`config.mk`:
```
export PLATFORM = ihp-sg13g2
export DESIGN_NAME = acum_writeback
export DESIGN_NICKNAME = d
export VERILOG_FILES = /design/src/rtl/acum_writeback.sv
export SDC_FILE = /design/constraint.sdc
export NUM_CORES = 1
export LEC_CHECK = 0
export BUFFER_PORTS_ARGS = -buffer_cell sg13g2_buf_2
export CORE_ASPECT_RATIO = 0.75
export CORE_MARGIN = 20
export CORE_UTILIZATION = 37
export DETAILED_ROUTE_END_ITERATION = 8
export PLACE_DENSITY = 0.64
export REMOVE_ABC_BUFFERS = 1
export SLEW_MARGIN = 10
export SYNTH_ARGS = -nofsm -noshare
export SYNTH_HDL_FRONTEND = slang
export SYNTH_SLANG_ARGS = --single-unit
```
`constraint.sdc`:
```
create_clock -name clk -period 5.7 [get_ports clk]
set_input_delay 1.14 -clock clk [delete_from_list [all_inputs] [get_ports clk]]
set_output_delay 1.14 -clock clk [all_outputs]
set_load 0.05 [all_outputs]
```
`src/rtl/acum_writeback.sv`:
```
// acum_writeback: requantize final accumulator sums and stream them out through a small FIFO; optional ReLU under ACUM_WB_RELU_EN
module acum_writeback #(
    parameter int IN_W       = 32,
    parameter int OUT_W      = 8,
    parameter int ROWS       = 16,
    parameter int FIFO_DEPTH = 4,
    parameter int SHIFT_W    = 5
) (
    input  logic               clk,
    input  logic               rst,
    input  logic               start,
    input  logic [SHIFT_W-1:0] cfg_shift,
`ifdef ACUM_WB_RELU_EN
    input  logic               cfg_relu,
`endif
    input  logic               in_valid,
    input  logic [IN_W-1:0]    in_data,
    output logic               in_ready,
    output logic               out_valid,
    output logic [OUT_W-1:0]   out_data,
    output logic               out_last,
    input  logic               out_ready,
    output logic               busy,
    output logic               done,
    output logic               overflow,
    output logic [7:0]         sat_cnt
);
    localparam int AW = $clog2(FIFO_DEPTH);
    localparam int CW = AW + 1;
    localparam int RW = (ROWS > 1) ? $clog2(ROWS) : 1;
    localparam logic signed [IN_W:0] ONE   = 1;
    localparam logic signed [IN_W:0] MAX_V = (IN_W+1)'(2**(OUT_W-1) - 1);
    localparam logic signed [IN_W:0] MIN_V = ~MAX_V;
    typedef enum logic [1:0] {IDLE, ACTIVE, FLUSH} state_t;
    state_t             state_q, state_d;
    logic [SHIFT_W-1:0] shift_q, shift_d;
    logic [RW-1:0]      row_q, row_d;
    logic               s1_valid_q, s1_valid_d;
    logic [OUT_W-1:0]   s1_data_q, s1_data_d;
    logic               s1_last_q, s1_last_d;
    logic [OUT_W:0]     mem_q [FIFO_DEPTH];
    logic [OUT_W:0]     mem_d [FIFO_DEPTH];
    logic [AW-1:0]      wp_q, wp_d, rp_q, rp_d;
    logic [CW-1:0]      cnt_q, cnt_d;
    logic               done_q, done_d;
    logic               ovf_q, ovf_d;
    logic [7:0]         sat_q, sat_d;
`ifdef ACUM_WB_RELU_EN
    logic               relu_q, relu_d;
`endif
    logic signed [IN_W:0] s_ext, rnd, r, rl;
    logic                 big, sat_hi, sat_lo, accept, pop, row_last;
    logic [OUT_W-1:0]     q;
    logic [OUT_W:0]       head;
    assign in_ready  = (state_q == ACTIVE) && ((cnt_q + CW'(s1_valid_q)) < CW'(FIFO_DEPTH));
    assign accept    = in_valid & in_ready;
    assign out_valid = cnt_q != '0;
    assign pop       = out_valid & out_ready;
    assign head      = mem_q[rp_q];
    assign out_data  = out_valid ? head[OUT_W-1:0] : '0;
    assign out_last  = out_valid & head[OUT_W];
    assign busy      = state_q != IDLE;
    assign done      = done_q;
    assign overflow  = ovf_q;
    assign sat_cnt   = sat_q;
    assign row_last  = row_q == RW'(ROWS - 1);
    // Round-half-up arithmetic shift, optional ReLU, then signed clamp to OUT_W
    always_comb begin
        s_ext  = {in_data[IN_W-1], in_data};
        rnd    = (shift_q == '0) ? '0 : ONE << (shift_q - 1'b1);
        big    = 32'(shift_q) >= IN_W;
        r      = big ? $signed({(IN_W+1){in_data[IN_W-1]}}) : (s_ext + rnd) >>> shift_q;
`ifdef ACUM_WB_RELU_EN
        rl     = (relu_q && r[IN_W]) ? '0 : r;
`else
        rl     = r;
`endif
        sat_hi = rl > MAX_V;
        sat_lo = rl < MIN_V;
        q      = sat_hi ? MAX_V[OUT_W-1:0] : sat_lo ? MIN_V[OUT_W-1:0] : rl[OUT_W-1:0];
    end
    // Next-state for the tile FSM, stage-1 register and the first-word-fall-through FIFO
    always_comb begin
        state_d    = state_q;
        shift_d    = shift_q;
        row_d      = row_q;
        ovf_d      = ovf_q;
        sat_d      = sat_q;
        done_d     = 1'b0;
`ifdef ACUM_WB_RELU_EN
        relu_d     = relu_q;
`endif
        s1_valid_d = accept;
        s1_data_d  = q;
        s1_last_d  = row_last;
        mem_d      = mem_q;
        wp_d       = wp_q;
        rp_d       = pop ? rp_q + 1'b1 : rp_q;
        cnt_d      = cnt_q + CW'(s1_valid_q) - CW'(pop);
        if (s1_valid_q) begin
            mem_d[wp_q] = {s1_last_q, s1_data_q};
            wp_d        = wp_q + 1'b1;
        end
        case (state_q)
            IDLE: if (start) begin
                state_d = ACTIVE;
                shift_d = cfg_shift;
                row_d   = '0;
                sat_d   = '0;
                ovf_d   = 1'b0;
`ifdef ACUM_WB_RELU_EN
                relu_d  = cfg_relu;
`endif
            end
            ACTIVE: begin
                if (in_valid && !in_ready) ovf_d = 1'b1;
                if (accept) begin
                    row_d   = row_last ? '0 : row_q + 1'b1;
                    sat_d   = ((sat_hi || sat_lo) && sat_q != 8'hFF) ? sat_q + 8'd1 : sat_q;
                    state_d = row_last ? FLUSH : ACTIVE;
                end
            end
            FLUSH: if (!s1_valid_q && cnt_q == '0) begin
                state_d = IDLE;
                done_d  = 1'b1;
            end
            default: state_d = IDLE;
        endcase
    end
    // Single register bank; reset discards any in-flight tile
    always_ff @(posedge clk) begin
        if (rst) begin
            state_q    <= IDLE;
            shift_q    <= '0;
            row_q      <= '0;
            s1_valid_q <= 1'b0;
            s1_data_q  <= '0;
            s1_last_q  <= 1'b0;
            mem_q      <= '{default: '0};
            wp_q       <= '0;
            rp_q       <= '0;
            cnt_q      <= '0;
            done_q     <= 1'b0;
            ovf_q      <= 1'b0;
            sat_q      <= '0;
`ifdef ACUM_WB_RELU_EN
            relu_q     <= 1'b0;
`endif
        end else begin
            state_q    <= state_d;
            shift_q    <= shift_d;
            row_q      <= row_d;
            s1_valid_q <= s1_valid_d;
            s1_data_q  <= s1_data_d;
            s1_last_q  <= s1_last_d;
            mem_q      <= mem_d;
            wp_q       <= wp_d;
            rp_q       <= rp_d;
            cnt_q      <= cnt_d;
            done_q     <= done_d;
            ovf_q      <= ovf_d;
            sat_q      <= sat_d;
`ifdef ACUM_WB_RELU_EN
            relu_q     <= relu_d;
`endif
        end
    end
endmodule

```
Word level (Yosys, flattened, before mapping)
Cells that the tools add are included.
- bitwise gates (word level): 6
- reduce and logical (&&, ||, !) cells: 21
- multipliers: 0
- shifts and indexed selects: 2
- $lt $le $gt $ge: 6
- equal/unequal tests: 9
- divide/modulo/power cells: 0
- $add $sub $neg: 8
- mux-type cells: 27
- operators with widths (cell ; count):
    two-way mux 8 bit ; 5
    bitwise mux 36 bit ; 1
    adder 32 x 33 -> 33 bit ; 1
    > comparator 33 x 8 -> 1 bit (second input constant) ; 1
    < comparator 33 x 8 -> 1 bit (second input constant) ; 1
    two-way mux 33 bit ; 1
    left shift 1 x 5 -> 33 bit (first input constant) ; 1
    >>> shifter 33 x 5 -> 33 bit ; 1
    two-way mux 9 bit ; 3
    binary-select mux 9 bit (select 2 bit) ; 1
    demux 9 bit (select 2 bit) ; 1
    one-hot mux 8 bit (2 select lines) ; 1
    two-way mux 4 bit ; 3
    AND reduction 3 bit ; 3
    adder 8 x 1 -> 8 bit (second input constant) ; 1
    two-way mux 2 bit ; 4
    != test 8 bit (second input constant) ; 1
    one-hot mux 4 bit (2 select lines) ; 1
    two-way mux 7 bit ; 1
    greater-or-equal comparator 3 bit (second input constant) ; 2
    != test 2 bit (second input constant) ; 3
    NOT 2 -> 3 bit ; 2
    one-hot mux 2 bit (3 select lines) ; 1
    logical AND 1 bit ; 5
    other kinds (25) ; 34
- bits in latches: 0
- memories: 0
- register bits: 74
- bits in writable memories: 0
- logic and storage cells: 96
- bits in read-only memories: 0

Longest topological paths before layout
Gate-level depths: netlist (run 1).
- word-level depth: 11
- mapped depth: 25
- mapped depth without buffers: 17

Worst setup path after synthesis (run 1)
No wires, ideal clock.
- kind: input to register
- from: input port in_data[1]
- to: register sat_q[0] (netlist: sat_cnt[0])
- data arrival time: 3.826 ns
- stages: 22
- path slack: 1.746 ns
- library setup time: 0.128 ns
- cell sequence: buf_1 and4_1 a221oi_1 buf_4 a221oi_1 buf_2 and3_2 o21ai_1 buf_4 a21oi_2 mux2_2 or2_1 buf_4 mux2_1 a221oi_1 nand4_1 or4_1 a21oi_2 a21o_1 nand3_1 buf_4 o21ai_1
- cells in the longest elaborated chain, start to end: 7
- elaborated cells between the ends (all ways): 8
- RTL lines (what ; line ; text):
    start: declaration ; 17 ; input logic [IN_W-1:0] in_data,
    adder 32 x 33 -> 33 bit (*) ; 72 ; r = big ? $signed({(IN_W+1){in_data[IN_W-1]}}) : (s_ext + rnd) >>> shift_q;
    >>> shifter 33 x 5 -> 33 bit (*) ; 72 ;
    > comparator 33 x 8 -> 1 bit or < comparator 33 x 8 -> 1 bit (tied branches) ; 78, 79 ;
    logical OR 1 bit (*) ; 119 ; sat_d = ((sat_hi || sat_lo) && sat_q != 8'hFF) ? sat_q + 8'd1 : sat_q;
    logical AND 1 bit (*) ; 119 ;
    != test 2 x 1 -> 1 bit (no source line) (*) ; n/a ;
    AND reduction 4 bit (no source line) (*) ; n/a ;
    end signal: assignment ; 162 ; sat_q <= sat_d;
    end: declaration ; 47 ; logic [7:0] sat_q, sat_d;
Every way passes the cells marked *; elsewhere a longest branch is shown, timed or not.
A chain may end at the register's enable or synchronous reset.

Final worst setup path (run 1)
- from: input port in_data[2]
- to: register sat_q[0] (netlist: sat_cnt[0])
Same word-level chain as after synthesis.

==> metrics, run 1 <==
outcome finished, violations left; violated checks max-fanout violations; synthesized area 16,800 µm²; Avg Synthesized Cell Area 12.2 µm²; TritonRoute pass-1 iters 5; n_diodes 0; root buf cell buf_8; total wire length 45,000 µm; first-pass GRT wire length 68,500 µm; Final TNS setup 0 ns; Psw 0.000430 W; P&R area growth vs syn 7.82%; fmax 196 MHz; CP delay by family, top compound AO/OA/AOI/OAI gates; setup violation total in the final timing report 0; kind of critical path in -> reg; Slew HR 0.797; Slew Limit Fails 0; Post-DP HPWL 37,000 µm; Final GP Congestion 0.557; pre-CTS setup slack 0.530 ns; Synth Flop Type dfrbpq_1; Core Region 44,700 µm²; number of I/O port buffers 63; max-cap viol count 0; register area share after synthesis 0.215; startpoint types input port; hold_ws 0.296 ns; initial antenna violation count 0; Clock Latency Late Sink 0.29 ns; worst stage delay on the critical path 0.51 ns; post-route setup slack 0.602 ns; Max H-tree Level 4; type of the worst min-delay path reg -> reg; WL Metal2 19,800 µm; via count 10,400; Internal Power 0.00128 W; critical path, cell by cell buf_2, inv_1, nor4_1, a221oi_1, a221oi_1, and3_2, o21ai_1, buf_1, buf_1, nand3_1, nand4_1, a221oi_1, mux4_1, nand3_1, nor2b_1, nor4_1, a21oi_1, o21ai_1, nand3_1, o21ai_1; Syn. warnings 1; Worst-path clk slew 0.03 ns; Metal4 routed WL 1850 µm; wire length on Metal3 23,200 µm; gr ovfl total 0; CP Max Fanout 8; CP Data Arrival Time 5.25 ns; Die Width 286 µm; n_taps 0; nets 1,547; area leader, netlist dfrbpq_1; drc violations 0; Worst Tran Pin Value 0.509 ns; full die area 64,400 µm²; Mapped Cells 1,379; Post CTS Setup Buffer Count 0; Tcrit/Tclk final 0.894; DRT iter0 DRCs 684; top cell type's share of synthesized area 0.215; max-fanout violation count 1; # resized after CTS 0; Bufs and invs on worst path 4; number of CTS-inserted buffers 17; clock network power share 0.350; largest net degree at the start of global routing 17; share of cells above drive strength 1 0.0736; # rows 48; I/O pin total 64; Leak Pwr 1710 nW; flop and latch count out of synthesis 74; clk sinks 74; switching share of power 0.251; RSZ-0062 raised after global routing false; hold buffers post-CTS 0; Clock Skews 0.00793 ns; Reg power frac 0.429; antenna viol nets, final 0; Initial Utilization 0.377; Netlist cell types 45; Peak VDD IR 0.00280 V; routed vias/inst 6.91; Worst path slowest cell a221oi_1; min Tclk post-route 5.10 ns; Critical Path RT 5.85 ns; vias in the first global route 10,200; Hold Vio Cnt, Final 0; All-Layer GR Usage 0.0897; Setup crit end kind register; combinational share of power 0.221; Fillers 2,949; CTS tree built; drt wl/cell 29.8 µm; Die Ht 225 µm; Max clock buf depth 2; largest cells by area after synthesis dfrbpq_1 22%, nand2_1 8.0%, a21oi_1 6.9%, o21ai_1 6.5%, nor2_1 4.9%; Power Density 94.4 nW/µm²
[metal layers]
metal	share of wire	global-route usage
Metal2	0.44	0.188
Metal3	0.52	0.170
Metal4	0.041	0.000731
Metal5	0.0046	0.000376
[state kept, by name, indices dropped and copies added (netlist names)]
signal	count
s1_valid_q	1
state_q	2
cnt_q	3
shift_q	5
wp_q	2
done	1
row_q	4
overflow	1
s1_last_q	1
s1_data_q	8
mem_q	36
sat_cnt	8
rp_q	2
[power groups by stage]
stage | clock [W] | sequential (W) | combinational [W]
final | 0.000601 | 0.000736 | 0.000379
after global routing | 0.000632 | 0.000737 | 0.000408
after CTS | 0.000609 | 0.000736 | 0.000368
after detailed placement | 0 | 0.000742 | 0.000366
after global placement | 0 | 0.000741 | 0.000364
after floorplan | 0 | 0.000757 | 0.000225
[final timing paths]
| kind | start | endpoint | slack (ns) | depth (start not counted) |
|---|---|---|---|---|
| max reg2reg | shift_q[2]$_SDFFE_PP0P_ | sat_cnt[0]$_SDFFE_PP0P_ | 0.68 | 19 |
| min | wp_q[1]$_SDFFE_PP0P_ | wp_q[1]$_SDFFE_PP0P_ | 0.30 | 2 |
| min reg2reg | wp_q[1]$_SDFFE_PP0P_ | wp_q[1]$_SDFFE_PP0P_ | 0.30 | 2 |
| max | in_data[2] | sat_cnt[0]$_SDFFE_PP0P_ | 0.60 | 20 |
[synthesized netlist by cell type, types with 27 or more instances]
cell type  number
nand3_1        59
a21o_1         42
xnor2_1        42
a22oi_1        32
a221oi_1       31
and2_1         58
buf_1          93
nand2b_1       32
dfrbpq_1       74
nor3_1         30
o21ai_1       120
nand2_1       186
nor2b_1        27
nor2_1        113
a21oi_1       128
inv_1          46
nand4_1        31
[worst min-delay path, stage by stage, from the launching register on]
cell and delay [ns]:
dfrbpq_1 0.17, nand2_1 0.03, a21oi_1 0.05
[cell type report]
type | count | area [µm²] | area share
repair buffers | 173 | 1370 | 0.0755
tie cells | 74 | 537 | 0.0296
flip-flops and latches | 74 | 3630 | 0.200
multi-input cells | 1116 | 11600 | 0.637
clock buffers | 17 | 749 | 0.0413
inverters | 49 | 276 | 0.0152
clock inverters | 6 | 32.7 | 0.00180
[stage by stage]
stage               utilization  total power, W  cell area [µm²]  instances
finish                    0.407         0.00172            18200       1509
global route              0.407         0.00178            18200       1509
CTS                       0.407         0.00171            18200       1509
detailed placement        0.389         0.00111            17400       1486
global placement          0.389         0.00111            17400       1486
floorplan                     -        0.000983            16000       1313
[logic make-up after synthesis]
group                     count (synthesis)  share of synthesized area
and+or+nand+nor                         661                      0.352
AOI/OAI and AO/OA                       359                      0.218
buffers and inverters                   188                     0.0975
DFF                                      74                      0.215
xor gates and xnor gates                 53                     0.0457
muxes                                    43                     0.0713
other                                     1                   0.000431
[cells in the final DEF (no fill, tap or decap), types with 32 or more instances in the layout]
cell type	instances
xnor2_1	42
inv_1	52
nand3_1	59
dfrbpq_1	74
buf_1	109
o21ai_1	120
a22oi_1	32
a21oi_1	128
nand2b_1	32
buf_2	64
nor2_1	113
tiehi	74
and2_1	58
a21o_1	42
nand2_1	186
Power figures use the tool's default switching activity.
==> inputs of run 2 (changes only) <==
--- a/config.mk
+++ b/config.mk
@@ -5,6 +5,7 @@
 export SDC_FILE = /design/constraint.sdc
 export NUM_CORES = 1
 export LEC_CHECK = 0
+export ABC_AREA = 1
 export BUFFER_PORTS_ARGS = -buffer_cell sg13g2_buf_2
 export CORE_ASPECT_RATIO = 0.75
 export CORE_MARGIN = 20
==> metrics, run 2 <==
Biggest register mem_q (unchanged); largest net degree at the start of global routing 17 (unchanged); fmax 215 MHz (was 196 MHz); violated checks max-fanout violations (unchanged); cell with the most instances after synthesis a21oi_1 (was nand2_1); register area share after synthesis 0.285 (was 0.215); crit path from in_data[0] (was in_data[2]); synthesized area 12,700 µm² (was 16,800 µm²); I/O pin total 64 (unchanged); dpl cells 1,276 (was 1,486); Synth Flop Type dfrbpq_1 (unchanged); Max H-tree Level 4 (unchanged); Avg Synthesized Cell Area 11.4 µm² (was 12.2 µm²); final instance area 14,600 µm² (was 18,200 µm²); kind of critical path in -> reg (unchanged); top cell type's share of synthesized area 0.285 (was 0.215); routed vias/inst 5.66 (was 6.91); full die area 51,000 µm² (was 64,400 µm²); Largest register FFs 36 (unchanged); Leak Pwr 1200 nW (was 1710 nW); Post CTS Setup Buffer Count 0 (unchanged); root buf cell buf_8 (unchanged); most frequent cell on the critical path nand2_2; number of I/O port buffers 63 (unchanged); type of the worst min-delay path reg -> reg (unchanged); Slew HR 0.902 (was 0.797); outcome finished, violations left (unchanged); DRT iter0 DRCs 314 (was 684); Netlist cell types 36 (was 45); Placed Area 13,800 µm² (was 17,400 µm²); synth cell count leaders 160 x a21oi_1, 137 x nand2_1, 136 x inv_1 (was 186 x nand2_1, 128 x a21oi_1, 120 x o21ai_1); Tcrit/Tclk final 0.816 (was 0.894); Initial Utilization 0.384 (was 0.377); initial antenna violation count 0 (unchanged); flop and latch count out of synthesis 74 (unchanged); Final GP Congestion 0.491 (was 0.557); Post-DP HPWL 23,100 µm (was 37,000 µm); drt wl/cell 21.0 µm (was 29.8 µm); setup violation total in the final timing report 0 (unchanged); Non-Filler Instances 1,299 (was 1,509); Final TNS setup 0 ns (unchanged); TritonRoute pass-1 iters 4 (was 5); Tot Pwr 0.00323 W (was 0.00172 W); Core Region 33,200 µm² (was 44,700 µm²); Hold Vio Cnt, Final 0 (unchanged); Clock Skews 0.00734 ns (was 0.00793 ns); number of CTS-inserted buffers 17 (unchanged); CP Max Fanout 8 (unchanged); most frequent cells in the layout 160 x a21oi_1, 142 x inv_1, 137 x nand2_1 (was 186 x nand2_1, 128 x a21oi_1, 120 x o21ai_1); max-cap viol count 0 (unchanged); hold buffers post-CTS 0 (unchanged); RSZ-0062 raised after global routing false (unchanged); Worst-path clk slew 0.03 ns (about the same); worst stage delay on the critical path 0.19 ns (was 0.51 ns); Mapped Cells 1,120 (was 1,379); antenna viol nets, final 0 (unchanged); commonest non-fill, non-tap cell in the layout a21oi_1 (was nand2_1); startpoint types input port (unchanged); area leader, netlist dfrbpq_1 (unchanged); Worst Tran Pin Value 0.246 ns (was 0.509 ns); Power Density 222 nW/µm² (was 94.4 nW/µm²); clk sinks 74 (unchanged); total wire length 27,300 µm (was 45,000 µm); vias in the first global route 7,558 (was 10,200); P&R area growth vs syn 14.5% (was 7.82%); Clock Latency Late Sink 0.30 ns (was 0.29 ns); Max clock buf depth 2 (unchanged); drc violations 0 (unchanged); Slew Limit Fails 0 (unchanged); CTS tree built (unchanged); first-pass GRT wire length 44,400 µm (was 68,500 µm); # rows 41 (was 48); Syn. warnings 1 (unchanged); gr ovfl total 0 (unchanged); n_taps 0 (unchanged); flop-to-flop setup slack 1.08 ns (was 0.68 ns); Critical Path RT 5.87 ns (was 5.85 ns); Die Ht 201 µm (was 225 µm); via count 7,354 (was 10,400); min Tclk post-route 4.65 ns (was 5.10 ns); Hold Path Depth 2 (unchanged); Setup crit end kind register (unchanged); Worst path slowest cell nand3_1 (was a221oi_1); Die Width 254 µm (was 286 µm); n_diodes 0 (unchanged); All-Layer GR Usage 0.0726 (was 0.0897); largest cells by area after synthesis dfrbpq_1 28%, a21oi_1 11%, nand2_1 7.8%, o21ai_1 7.6%, nor2_1 7.3% (was dfrbpq_1 22%, nand2_1 8.0%, a21oi_1 6.9%, o21ai_1 6.5%, nor2_1 4.9%); Peak VDD IR 0.00747 V (was 0.00280 V); Hold Crit Endpoint mem_q[31]$_SDFFE_PP0P_ (was wp_q[1]$_SDFFE_PP0P_); RR Startpoint shift_q[1]$_SDFFE_PP0P_ (was shift_q[2]$_SDFFE_PP0P_); FF-to-FF End sat_cnt[4]$_SDFFE_PP0P_ (was sat_cnt[0]$_SDFFE_PP0P_); hold_sp mem_q[31]$_SDFFE_PP0P_ (was wp_q[1]$_SDFFE_PP0P_); worst r2r path cells 59 (was 19); nets 1,337 (was 1,547); # resized after CTS 0 (unchanged); share of cells above drive strength 1 0.144 (was 0.0736); CP Data Arrival Time 4.83 ns (was 5.25 ns); max-fanout violation count 1 (unchanged)
==> run 2: worst max-delay path, delay by kind of cell <==
family	cells	cell delay, ns
AND/OR/NAND/NOR	52	3.24
AO/OA/AOI/OAI	2	0.26
buffers and inverters	2	0.20
==> run 2: stage by stage <==
stage                      util  setup WS [ns]  hold slack (ns)
final                     0.440           1.05            0.289
after global routing      0.440          0.551            0.298
after CTS                 0.440           1.13            0.290
after detailed placement  0.416          0.821            0.281
after global placement    0.416          0.865            0.280
after floorplan               -           1.41            0.269
==> run 2: where the power goes <==
part / switching, W / internal [W] / total, W
logic: 0.00118 / 0.000559 / 0.00174
clock network: 0.000179 / 0.000423 / 0.000603
registers: 0.0000606 / 0.000828 / 0.000888
total: 0.00142 / 0.00181 / 0.00323
==> run 2: worst max path at each step <==
stage	cells after the start	slack, ns	endpoint
after CTS	56	1.13	sat_cnt[4]$_SDFFE_PP0P_
after detailed placement	56	0.82	sat_cnt[4]$_SDFFE_PP0P_
after global routing	59	0.55	sat_cnt[4]$_SDFFE_PP0P_
after global placement	56	0.87	sat_cnt[6]$_SDFFE_PP0P_
final	56	1.05	sat_cnt[4]$_SDFFE_PP0P_
after floorplan	55	1.41	sat_cnt[1]$_SDFFE_PP0P_
==> run 2: logic make-up after synthesis <==
family,Yosys count,share of synthesized area
AND/OR/NAND/NOR,516,0.348
other,1,0.000570
AO/OA/AOI/OAI,290,0.213
flip-flops,74,0.285
XOR/XNOR,34,0.0387
buffers and inverters,204,0.114
multiplexers,1,0.00142
==> run 2: area by class of cell <==
class / instances / area, µm²
Tie cell: 74 / 537
Clock buffer: 17 / 749
Fill cell: 2206 / 18600
Multi-Input combinational cell: 841 / 7660
Sequential cell: 74 / 3630
Clock inverter: 6 / 32.7
Timing Repair Buffer: 137 / 1110
Inverter: 150 / 878
==> run 2: metal layers <==
metal	GRT usage	vias up	routed length (µm)
Metal1	-	3951	-
Metal2	0.163	3269	13400
Metal3	0.130	132	13300
Metal4	0.00166	2	589
Metal5	0	-	13
==> inputs of run 3 (changes only) <==
--- a/config.mk
+++ b/config.mk
@@ -5,7 +5,7 @@
 export SDC_FILE = /design/constraint.sdc
 export NUM_CORES = 1
 export LEC_CHECK = 0
-export ABC_AREA = 1
+export ABC_AREA = 0
 export BUFFER_PORTS_ARGS = -buffer_cell sg13g2_buf_2
 export CORE_ASPECT_RATIO = 0.75
 export CORE_MARGIN = 20
==> constraint.sdc (replaced) <==
create_clock -name clk -period 4.45 [get_ports clk]
set_input_delay 0.89 -clock clk [delete_from_list [all_inputs] [get_ports clk]]
set_output_delay 0.89 -clock clk [all_outputs]
set_load 0.05 [all_outputs]
==> metrics, run 3 (synthesis gave the netlist of run 1 again) <==
CP Max Fanout 8 (unchanged); Core Region 44,700 µm² (was 33,200 µm²); wire length on Metal3 23,300 µm (was 13,300 µm); Metal4 routed WL 2100 µm (was 589 µm); most frequent cells in the layout 186 x nand2_1, 128 x a21oi_1, 128 x buf_1 (was 160 x a21oi_1, 142 x inv_1, 137 x nand2_1); WL Metal2 19,900 µm (was 13,400 µm); Peak VDD IR 0.00229 V (was 0.00747 V); Internal Power 0.00165 W (was 0.00181 W); Final GP Congestion 0.525 (was 0.491); clk sinks 74 (unchanged); worst stage delay on the critical path 0.31 ns (was 0.19 ns); DRT iter0 DRCs 584 (was 314); largest net degree at the start of global routing 17 (unchanged); n_taps 0 (unchanged); critical path, cell by cell buf_1, buf_1, and2_1, and4_1, nor4_2, a22oi_1, o21ai_1, o21ai_1, buf_1, buf_1, a21o_1, nand4_1, a221oi_1, a22oi_1, inv_1, mux4_1, nand4_1, nor4_2, a21o_1, nand3_1, buf_4, o21ai_1; CP delay by family, top compound AO/OA/AOI/OAI gates (was simple AND/OR/NAND/NOR gates); drt wl/cell 29.7 µm (was 21.0 µm); kind of critical path reg -> reg (was in -> reg); Max clock buf depth 2 (unchanged); Max H-tree Level 4 (unchanged); switching share of power 0.250 (was 0.440); All-Layer GR Usage 0.0906 (was 0.0726); violated checks max-fanout violations (unchanged); antenna viol nets, final 0 (unchanged); Die Ht 225 µm (was 201 µm); flop-to-flop setup slack 0.30 ns (was 1.08 ns); Worst Tran Pin Value 0.462 ns (was 0.246 ns); setup violation total in the final timing report 0 (unchanged); type of the worst min-delay path reg -> reg (unchanged); full die area 64,400 µm² (was 51,000 µm²); # resized after CTS 0 (unchanged); min Tclk post-route 4.15 ns; hold buffers post-CTS 0 (unchanged); Largest register FFs 36 (unchanged); nets 1,571 (was 1,337); Critical Path RT 4.61 ns (was 5.87 ns); Reg power frac 0.428 (was 0.275); fmax 241 MHz; combinational share of power 0.224 (was 0.539); n_diodes 0 (unchanged); vias in the first global route 10,200 (was 7,558); number of CTS-inserted buffers 17 (unchanged); clock network power share 0.348 (was 0.186); Post-DP HPWL 37,400 µm (was 23,100 µm); Slew HR 0.816 (was 0.902); routed vias/inst 6.82 (was 5.66); initial antenna violation count 0 (unchanged); max-cap viol count 0 (unchanged); Tcrit/Tclk final 0.933; Hold Vio Cnt, Final 0 (unchanged); first-pass GRT wire length 69,100 µm (was 44,400 µm); post-layout util 0.411 (was 0.440); # rows 48 (was 41); TritonRoute pass-1 iters 4 (unchanged); Power Density 120 nW/µm² (was 222 nW/µm²); P&R area growth vs syn 8.94% (was 14.5%); commonest non-fill, non-tap cell in the layout nand2_1 (was a21oi_1); via count 10,500 (was 7,354); Worst-path clk slew 0.03 ns (about the same); share of cells above drive strength 1 0.0757 (was 0.144); Multi-input gate area 11,600 µm² (was 7660 µm²); Fillers 2,919 (was 2,206); Psw 0.000549 W (was 0.00142 W); final instance area 18,400 µm² (was 14,600 µm²); Initial Utilization 0.377 (was 0.384); FF+latch area 3630 µm² (unchanged); root buf cell buf_8 (unchanged); total wire length 45,600 µm (was 27,300 µm); max-fanout violation count 1 (unchanged); Leak Pwr 1700 nW (was 1200 nW); drc violations 0 (unchanged); RSZ-0062 raised after global routing false (unchanged); I/O pin total 64 (unchanged); Slew Limit Fails 0 (unchanged); Placed Area 17,500 µm² (was 13,800 µm²); Bufs and invs on worst path 6 (was 2); gr ovfl total 0 (unchanged); startpoint types register (was input port); Clock Latency Late Sink 0.29 ns (was 0.30 ns); CTS tree built (unchanged); Clock Skews 0.00630 ns (was 0.00734 ns); Die Width 286 µm (was 254 µm); Final TNS setup 0 ns (unchanged); most frequent cell on the critical path buf_1 (was nand2_2); Worst path slowest cell a221oi_1 (was nand3_1); outcome finished, violations left (unchanged); CP Data Arrival Time 4.31 ns (was 4.83 ns); Setup crit end kind register (unchanged); Biggest register mem_q (unchanged); number of I/O port buffers 63 (unchanged)
-- run 3: changes by cell type in the layout (fill, tap and decap cells not counted), moves of 26 or more --
cell,delta
inv_1,-90
buf_1,+54
and2_1,+45
nand2_1,+49
nand4_1,+31
a221oi_1,+26
a21o_1,+32
a21oi_1,-32
a22oi_1,+26
nand2_2,-59
-- run 3: worst reg2reg max path, stage delays in order, from the launching register on --
cell and delay, ns:
dfrbpq_1 0.30, buf_1 0.18, buf_1 0.18, and2_1 0.24
and4_1 0.26, nor4_2 0.09, a22oi_1 0.15, o21ai_1 0.15
o21ai_1 0.12, buf_1 0.24, buf_1 0.18, a21o_1 0.13
nand4_1 0.16, a221oi_1 0.31, a22oi_1 0.20, inv_1 0.09
mux4_1 0.21, nand4_1 0.16, nor4_2 0.21, a21o_1 0.19
nand3_1 0.08, buf_4 0.12, o21ai_1 0.08
-- run 3: path summary, 6_finish.rpt --
kind                                start                 endpoint  cells past startpoint
setup / recovery  shift_q[2]$_SDFFE_PP0P_  sat_cnt[0]$_SDFFE_PP0P_                     22
hold / removal      mem_q[1]$_SDFFE_PP0P_    mem_q[1]$_SDFFE_PP0P_                      2
setup reg to reg  shift_q[2]$_SDFFE_PP0P_  sat_cnt[0]$_SDFFE_PP0P_                     22
hold reg to reg     mem_q[1]$_SDFFE_PP0P_    mem_q[1]$_SDFFE_PP0P_                      2
-- run 3: metrics by stage --
stage	hold slack [ns]	total power, W	std cells	worst slack (ns)
finish	0.296	0.00220	1533	0.300
global route	0.307	0.00228	1533	0.0169
CTS	0.299	0.00219	1531	0.167
detailed placement	0.291	0.00142	1508	0.00415
global placement	0.287	0.00142	1508	0.152
floorplan	0.271	0.00126	1313	0.0419
-- run 3: power by group through the flow --
stage               registers [W]  logic [W]  clock network [W]
floorplan                0.000970   0.000289                  0
global placement         0.000949   0.000473                  0
detailed placement       0.000950   0.000475                  0
CTS                      0.000942   0.000477           0.000775
global route             0.000944   0.000531           0.000803
finish                   0.000941   0.000493           0.000765
-- run 3: area by class of cell --
| cell class | instances | area share |
|---|---|---|
| flip-flops and latches | 74 | 0.198 |
| repair buffers | 197 | 0.0850 |
| clock buffers | 17 | 0.0408 |
| multi-input cells | 1116 | 0.631 |
| clock inverters | 6 | 0.00178 |
| inverters | 49 | 0.0150 |
| tie cells | 74 | 0.0293 |
-- run 3: per-layer routing --
metal	share of wire	track usage	up-vias
Metal5	0.0059	0.000591	-
Metal4	0.046	0.000664	24
Metal3	0.51	0.171	407
Metal2	0.44	0.191	4884
Metal1	-	-	5138
-- run 3: what timing repair did --
action	in CTS	in global routing
setup buffers	0	2
setup endpoints to repair	0	8
hold endpoints to repair	0	0
